<file path="config.mk">
export PLATFORM = asap7
export DESIGN_NAME = div_seq_flat
export DESIGN_NICKNAME = d
export VERILOG_FILES = /design/src/rtl/div_if.sv /design/src/rtl/div_seq.sv /design/src/flat_wrapper.sv
export SDC_FILE = /design/constraint.sdc
export NUM_CORES = 1
export LEC_CHECK = 0
export BUFFER_PORTS_ARGS = -buffer_cell BUFx2_ASAP7_75t_R
export CAP_MARGIN = 20
export CORE_UTILIZATION = 56
export CORNER = BC
export CTS_CLUSTER_SIZE = 14
export DETAILED_ROUTE_END_ITERATION = 8
export PLACE_DENSITY_LB_ADDON = 0.1
export SYNTH_ARGS = -nofsm -noshare
export SYNTH_HDL_FRONTEND = slang
export SYNTH_SLANG_ARGS = --single-unit
export TNS_END_PERCENT = 10
</file>
<file path="constraint.sdc">
# times in ps, capacitances in fF
create_clock -name clk -period 370 [get_ports clk]
set_input_delay 74 -clock clk [delete_from_list [all_inputs] [get_ports clk]]
set_output_delay 74 -clock clk [all_outputs]
set_load 1 [all_outputs]
</file>
<file path="src/rtl/div_if.sv">
// Handshake and data bundle between the EX stage and the divide sequencer.
interface div_if #(
    parameter int WIDTH = 32
);
    logic             start;
    logic             op_signed;
    logic             op_rem;
    logic             flush;
    logic [WIDTH-1:0] a;
    logic [WIDTH-1:0] b;
    logic             stall_EX;
    logic             busy;
    logic             done;
    logic [WIDTH-1:0] result;

    // EX-stage control side
    modport master (
        output start, op_signed, op_rem, flush, a, b,
        input  stall_EX, busy, done, result
    );

    // Divider side
    modport slave (
        input  start, op_signed, op_rem, flush, a, b,
        output stall_EX, busy, done, result
    );
endinterface

</file>
<file path="src/rtl/div_seq.sv">
// Multi-cycle restoring divider for DIV/DIVU/REM/REMU.
// One quotient bit per cycle, followed by a sign-fixup cycle and a one-cycle
// DONE pulse. Divide-by-zero and signed overflow bypass the iteration.
module div_seq #(
    parameter int WIDTH = 32
) (
    input  logic  clk,
    input  logic  rst_n,
    div_if.slave  bus
);
    localparam int CW = $clog2(WIDTH) + 1;

    typedef enum logic [1:0] {
        S_IDLE = 2'd0,
        S_RUN  = 2'd1,
        S_FIX  = 2'd2,
        S_DONE = 2'd3
    } state_t;

    state_t           state_q, state_d;
    logic [CW-1:0]    cnt_q, cnt_d;
    logic [WIDTH-1:0] rem_q, rem_d;      // partial remainder (magnitude)
    logic [WIDTH-1:0] quo_q, quo_d;      // dividend shifting out / quotient shifting in
    logic [WIDTH-1:0] div_q, div_d;      // divisor magnitude
    logic             sa_q, sa_d;        // sign of dividend
    logic             sb_q, sb_d;        // sign of divisor
    logic             signed_q, signed_d;
    logic             oprem_q, oprem_d;
    logic [WIDTH-1:0] result_q, result_d;

    logic [WIDTH:0]   rem_sh;
    logic [WIDTH:0]   diff;
    logic [WIDTH-1:0] q_fix;
    logic [WIDTH-1:0] r_fix;
    logic             accept;
    logic             is_ovf;

    // Next-state, datapath and special-case decode
    always_comb begin
        // NOTE: every variable gets a default first so no path infers a latch.
        state_d  = state_q;
        cnt_d    = cnt_q;
        rem_d    = rem_q;
        quo_d    = quo_q;
        div_d    = div_q;
        sa_d     = sa_q;
        sb_d     = sb_q;
        signed_d = signed_q;
        oprem_d  = oprem_q;
        result_d = result_q;

        rem_sh = {rem_q, quo_q[WIDTH-1]};
        diff   = rem_sh - {1'b0, div_q};
        q_fix  = (signed_q && (sa_q != sb_q)) ? -quo_q : quo_q;
        r_fix  = (signed_q && sa_q) ? -rem_q : rem_q;
        accept = bus.start && !bus.flush;
        is_ovf = bus.op_signed && (bus.a == {1'b1, {(WIDTH-1){1'b0}}}) && (bus.b == '1);

        case (state_q)
            S_IDLE: begin
                if (accept) begin
                    sa_d     = bus.a[WIDTH-1];
                    sb_d     = bus.b[WIDTH-1];
                    signed_d = bus.op_signed;
                    oprem_d  = bus.op_rem;
                    if (bus.b == '0) begin
                        result_d = bus.op_rem ? bus.a : '1;
                        state_d  = S_DONE;
                    end else if (is_ovf) begin
                        result_d = bus.op_rem ? '0 : {1'b1, {(WIDTH-1){1'b0}}};
                        state_d  = S_DONE;
                    end else begin
                        div_d   = (bus.op_signed && bus.b[WIDTH-1]) ? -bus.b : bus.b;
                        quo_d   = (bus.op_signed && bus.a[WIDTH-1]) ? -bus.a : bus.a;
                        rem_d   = '0;
                        cnt_d   = CW'(WIDTH);
                        state_d = S_RUN;
                    end
                end
            end
            S_RUN: begin
                // diff[WIDTH] is the borrow: clear means rem_sh >= divisor
                if (!diff[WIDTH]) begin
                    rem_d = diff[WIDTH-1:0];
                    quo_d = {quo_q[WIDTH-2:0], 1'b1};
                end else begin
                    rem_d = rem_sh[WIDTH-1:0];
                    quo_d = {quo_q[WIDTH-2:0], 1'b0};
                end
                cnt_d = cnt_q - CW'(1);
                if (cnt_q == CW'(1)) begin
                    state_d = S_FIX;
                end
            end
            S_FIX: begin
                result_d = oprem_q ? r_fix : q_fix;
                state_d  = S_DONE;
            end
            S_DONE: begin
                // start is still the same held instruction; never re-arm here
                state_d = S_IDLE;
            end
            default: state_d = S_IDLE;
        endcase

        // An aborted instruction must leave result untouched
        if (bus.flush) begin
            state_d  = S_IDLE;
            result_d = result_q;
        end
    end

    // State and datapath registers
    always_ff @(posedge clk or negedge rst_n) begin
        if (!rst_n) begin
            state_q  <= S_IDLE;
            cnt_q    <= '0;
            rem_q    <= '0;
            quo_q    <= '0;
            div_q    <= '0;
            sa_q     <= 1'b0;
            sb_q     <= 1'b0;
            signed_q <= 1'b0;
            oprem_q  <= 1'b0;
            result_q <= '0;
        end else begin
            // NOTE: non-blocking assignments so every flop samples pre-edge values.
            state_q  <= state_d;
            cnt_q    <= cnt_d;
            rem_q    <= rem_d;
            quo_q    <= quo_d;
            div_q    <= div_d;
            sa_q     <= sa_d;
            sb_q     <= sb_d;
            signed_q <= signed_d;
            oprem_q  <= oprem_d;
            result_q <= result_d;
        end
    end

    // Acceptance cycle stalls combinationally; busy/done decode registered state
    always_comb begin
        bus.stall_EX = (bus.start && (state_q == S_IDLE) && !bus.flush)
                     || (state_q == S_RUN) || (state_q == S_FIX);
        bus.busy     = (state_q == S_RUN) || (state_q == S_FIX);
        bus.done     = (state_q == S_DONE) && !bus.flush;
        bus.result   = result_q;
    end
endmodule

</file>
<file path="src/flat_wrapper.sv">
// flat-port wrapper written by rule: the top's interface ports become plain ports
module div_seq_flat 
#(
    parameter int WIDTH = 32
)
  (clk, rst_n, bus_start, bus_op_signed, bus_op_rem, bus_flush, bus_a, bus_b, bus_stall_EX, bus_busy, bus_done, bus_result);
  div_if #(.WIDTH(WIDTH)) bus_i ();
  input  logic clk;
  input  logic rst_n;
  input wire logic [$bits(bus_i.start)-1:0] bus_start;
  input wire logic [$bits(bus_i.op_signed)-1:0] bus_op_signed;
  input wire logic [$bits(bus_i.op_rem)-1:0] bus_op_rem;
  input wire logic [$bits(bus_i.flush)-1:0] bus_flush;
  input wire logic [$bits(bus_i.a)-1:0] bus_a;
  input wire logic [$bits(bus_i.b)-1:0] bus_b;
  output wire logic [$bits(bus_i.stall_EX)-1:0] bus_stall_EX;
  output wire logic [$bits(bus_i.busy)-1:0] bus_busy;
  output wire logic [$bits(bus_i.done)-1:0] bus_done;
  output wire logic [$bits(bus_i.result)-1:0] bus_result;
  assign bus_i.start = bus_start;
  assign bus_i.op_signed = bus_op_signed;
  assign bus_i.op_rem = bus_op_rem;
  assign bus_i.flush = bus_flush;
  assign bus_i.a = bus_a;
  assign bus_i.b = bus_b;
  assign bus_stall_EX = bus_i.stall_EX;
  assign bus_busy = bus_i.busy;
  assign bus_done = bus_i.done;
  assign bus_result = bus_i.result;
  div_seq #(.WIDTH(WIDTH)) u_core (.clk(clk), .rst_n(rst_n), .bus(bus_i));
endmodule
</file>
==> impl_metrics.py <==
metrics = {
    "route": {
        "drc": 0,
        "vias": 14150,
        "initialDrtViolationCount": 297,
        "wl_m2_um": 1539,
        "avgRoutedWirePerCell_um": 2.249,
        "drt-vias-per-instance": 7.697,
        "first_pass_iters": 4,
        "routed.top_layer": "M6",
        "wl_m4_um": 528,
        "ant_nets": 0,
        "dr_wl_m3_um": 2013,
        "routed_wirelength_um": 4135,
    },
    "yosys": {
        "postSynthAreaPerCell_sq_um": 0.1298,
        "synthDistinctLibCells": 42,
        "yosysWarningCount": 1,
        "ys_seq_area_share_pct": 28.89,
        "synth-seq-cells": 140,
        "syn_area_sq_um": 183.7,
        "synth_cells": 1415,
    },
    "placed_design": {
        "io_buffers": 104,
        "pre_cts_ws_ps": -31.88,
        "dp_hpwl_um": 3275,
        "gp_congestion": 0.6111,
        "dpl_cell_area_sq_um": 204.3,
    },
    "global_routing": {
        "gr-total-overflow": 0,
        "grt_pass1_wl_um": 6460,
        "grt_use_total_pct": 12.32,
        "grt_pass1_vias": 12500,
        "grt_max_degree": 59,
    },
    "setup_path": {
        "path_class": "flop to flop",
        "r2r_end": "u_core.rem_q[27]",
        "r2r_slack_ps": 9,
        "r2r_start": "u_core.quo_q[31]",
        "cp.required_ps": 418,
        "worst_setup_path_start_kind": "flop",
        "crit_path_max_fanout": 10,
        "crit_path_end_kind": "flop",
        "arrival_ps": 409,
        "reg2reg_depth": 14,
    },
    "floorplanning": {
        "start_util_pct": 57.16,
        "fp.dieW_um": 20.11,
        "pin_count": 105,
        "core_sq_um": 321.4,
        "die_h_um": 20.11,
        "rows": 66,
        "dieArea_sq_um": 404.5,
    },
    "power_and_ir_drop": {
        "internal_power_mw": 2.689,
        "swShare_pct": 38.62,
        "combinationalPowerShare_pct": 59.4,
        "p_sw_mw": 1.692,
        "power_mw": 4.380,
        "leakage_nw": 132.0,
        "power_density_nw_per_um2": 20860,
        "ir_drop_mv": 5.748,
        "power_frac_seq_pct": 26.7,
        "p_clk_share_pct": 13.9,
    },
    "finish": {
        "multi_input_area_sq_um": 118.2,
        "design_area_sq_um": 209.9,
        "final_util_pct": 65.32,
        "final-seq-area_sq_um": 53.07,
        "drive_above_1_share_pct": 42.36,
        "syn_to_final_growth_pct": 14.28,
        "nFillCells": 1804,
        "antenna_cells": 0,
        "nets": 1765,
    },
    "sta": {
        "whs_ps": 24.18,
        "min_period_ps": 361.5,
        "rsz0062_at_grt": "false",
        "slew_viol_final": 0,
        "tightest_slew_ps": 160.8,
        "period_share_pct": 97.69,
        "skew_ps": 4.305,
        "hold_viol": 0,
        "setup_violations": 0,
        "slew_headroom_pct": 49.74,
        "fin_ws_ps": 8.548,
        "max_freq_mhz": 2767,
    },
    "min_path": {
        "hold_class": "primary input to async pin",
    },
    "clock_network": {
        "path_clk_slew_ps": 13,
        "cts_sinks": 140,
        "numCtsBuffers": 17,
        "cts_tree": "done",
        "cts.htree.levels": 4,
        "cts-root-buf": "BUFx4",
        "cts_buffer_depth": 2,
        "clk_latency_ps": 64,
        "cts_setup_buffers": 0,
    },
    "flow_run": {
        "drv_cap": 0,
    },
    "outcome": {
        "status": "finished clean",
    },
}
[routing by layer]
layer,vias up,GRT usage [%]
M3,948,24.84
M5,2,1.860
M2,7752,30.46
M4,62,2.838
M1,5390,-
M7,-,0
M6,0,0
[cells in the mapped netlist (all sizes together)]
master,instances,area share (%)
DFFASRHQN,140,29
FA,1,0.11
AOI211,4,0.38
OA222,3,0.29
NAND2,58,2.8
TIEHI,1,0.024
AO21,149,7.1
MAJ,18,1.3
OA31,4,0.48
XOR2,29,2.5
INV,131,3.1
OAI21,27,1.7
NOR3,4,0.35
OR3,60,2.9
AOI21,66,4.2
NAND3,12,1.0
BUF,88,3.8
OAI22,3,0.24
OR5,3,0.19
OA211,46,2.9
NOR2,26,1.2
OR2,27,1.3
OA21,93,5.2
AND2,100,4.8
AO222,2,0.19
AND4,22,1.2
AO22,8,0.57
AO32,58,3.7
XNOR2,143,12
OR4,8,0.46
AOI22,2,0.16
AO211,2,0.25
AND3,61,2.9
AO31,2,0.25
AO221,7,0.56
AND5,7,0.44
[flip-flops by register name, summed over array words and instances (netlist names), 2 cells and up]
| register | cells |
|---|---|
| u_core.div_q | 32 |
| u_core.bus.result | 32 |
| u_core.cnt_q | 6 |
| u_core.quo_q | 32 |
| u_core.rem_q | 32 |
| u_core.state_q | 2 |
[power groups by stage]
| stage | Clock [mW] | Combinational, mW | Sequential, mW |
|---|---|---|---|
| final | 0.609 | 2.60 | 1.17 |
| after detailed placement | 0 | 2.57 | 1.18 |
| after CTS | 0.614 | 2.58 | 1.17 |
| after global routing | 0.633 | 2.70 | 1.19 |
| after floorplan | 0 | 2.22 | 1.11 |
| after global placement | 0 | 2.55 | 1.17 |
[worst max-delay path by stage]
stage                           from          endpoint  slack, ps  cells past startpoint
floorplan                   bus_b[1]  u_core.quo_q[30]        -34                     12
global placement            bus_a[1]  u_core.quo_q[29]        -25                     14
detailed placement          bus_a[1]   u_core.div_q[0]        -32                     12
CTS                  u_core.div_q[0]   u_core.rem_q[9]        0.4                     15
global route        u_core.quo_q[31]  u_core.rem_q[27]        0.9                     14
finish              u_core.quo_q[31]  u_core.rem_q[27]          9                     14
[cell type report]
class	count	share of cell area (%)
Clock buffer	24	2.299
Clock inverter	8	0.2917
Inverter	131	2.729
Multi-Input combinational cell	1056	56.28
Sequential cell	140	25.28
Tap cell	132	1.833
Tie cell	140	2.917
Timing Repair Buffer	208	8.369
[per-stage QoR]
| step | cells | setup TNS [ps] |
|---|---|---|
| after floorplan | 1554 | -3224 |
| after global placement | 1806 | -2481 |
| after detailed placement | 1806 | -2823 |
| after CTS | 1838 | 0 |
| after global routing | 1839 | 0 |
| final | 1839 | 0 |
[cells in the final DEF, fill, tap and decap left out, types with 3 or more instances in the layout]
master,Yosys,final
OA31x2,4,4
AND5x1,7,7
OR4x1,6,6
NOR2x1,26,26
AOI211x1,4,4
BUFx12,0,4
AO221x1,6,6
AND2x2,100,99
AO21x1,149,148
INVx3,0,6
BUFx2,75,103
MAJx2,18,18
OAI21x1,27,27
XNOR2x2,143,143
INVx1,131,131
OAI22x1,3,3
AOI21x1,66,66
NOR3x1,4,4
XOR2x2,29,29
BUFx10,0,16
TIEHIx1,1,140
AND3x1,61,61
DFFASRHQNx1,140,140
OA21x2,93,93
NAND2x1,57,57
BUFx3,7,90
OR3x2,9,9
OA222x2,3,3
AND4x1,22,22
NAND3x1,12,12
AO22x1,8,8
OR5x1,3,3
OA211x2,46,46
OR3x1,51,51
BUFx6f,6,15
BUFx8,0,3
AO32x1,58,58
OR2x2,27,27
[cells by family (layout without fill, tap and decap cells)]
family                     count (synthesis)  after routing  share of synthesized area [%]
AOI/OAI and AO/OA                        476            476                          28.14
xor gates and xnor gates                 172            173                          15.02
and+or+nand+nor                          388            388                          19.63
adders and majority gates                 19             19                          1.397
other                                      1            140                        0.02381
DFF                                      140            140                          28.89
buffers and inverters                    219            371                          6.905
[critical path, stage by stage (launching register included)]
cell and delay (ps):
DFFASRHQNx1 54, NAND2x1 21, FAx1 22, INVx1 13, MAJx2 20, AOI211x1 20, OA31x2 25, NOR3x1 15
OA21x2 21, AO21x1 21, XNOR2x2 39, BUFx3 26, OR3x1 25, OAI21x1 7, AO21x1 13
[repair_timing]
item / in CTS / in global routing
setup endpoints to repair: 0 / 9
hold buffers: 0 / 0
resized for setup: 0 / 2
(Power assumes the default switching activity.)
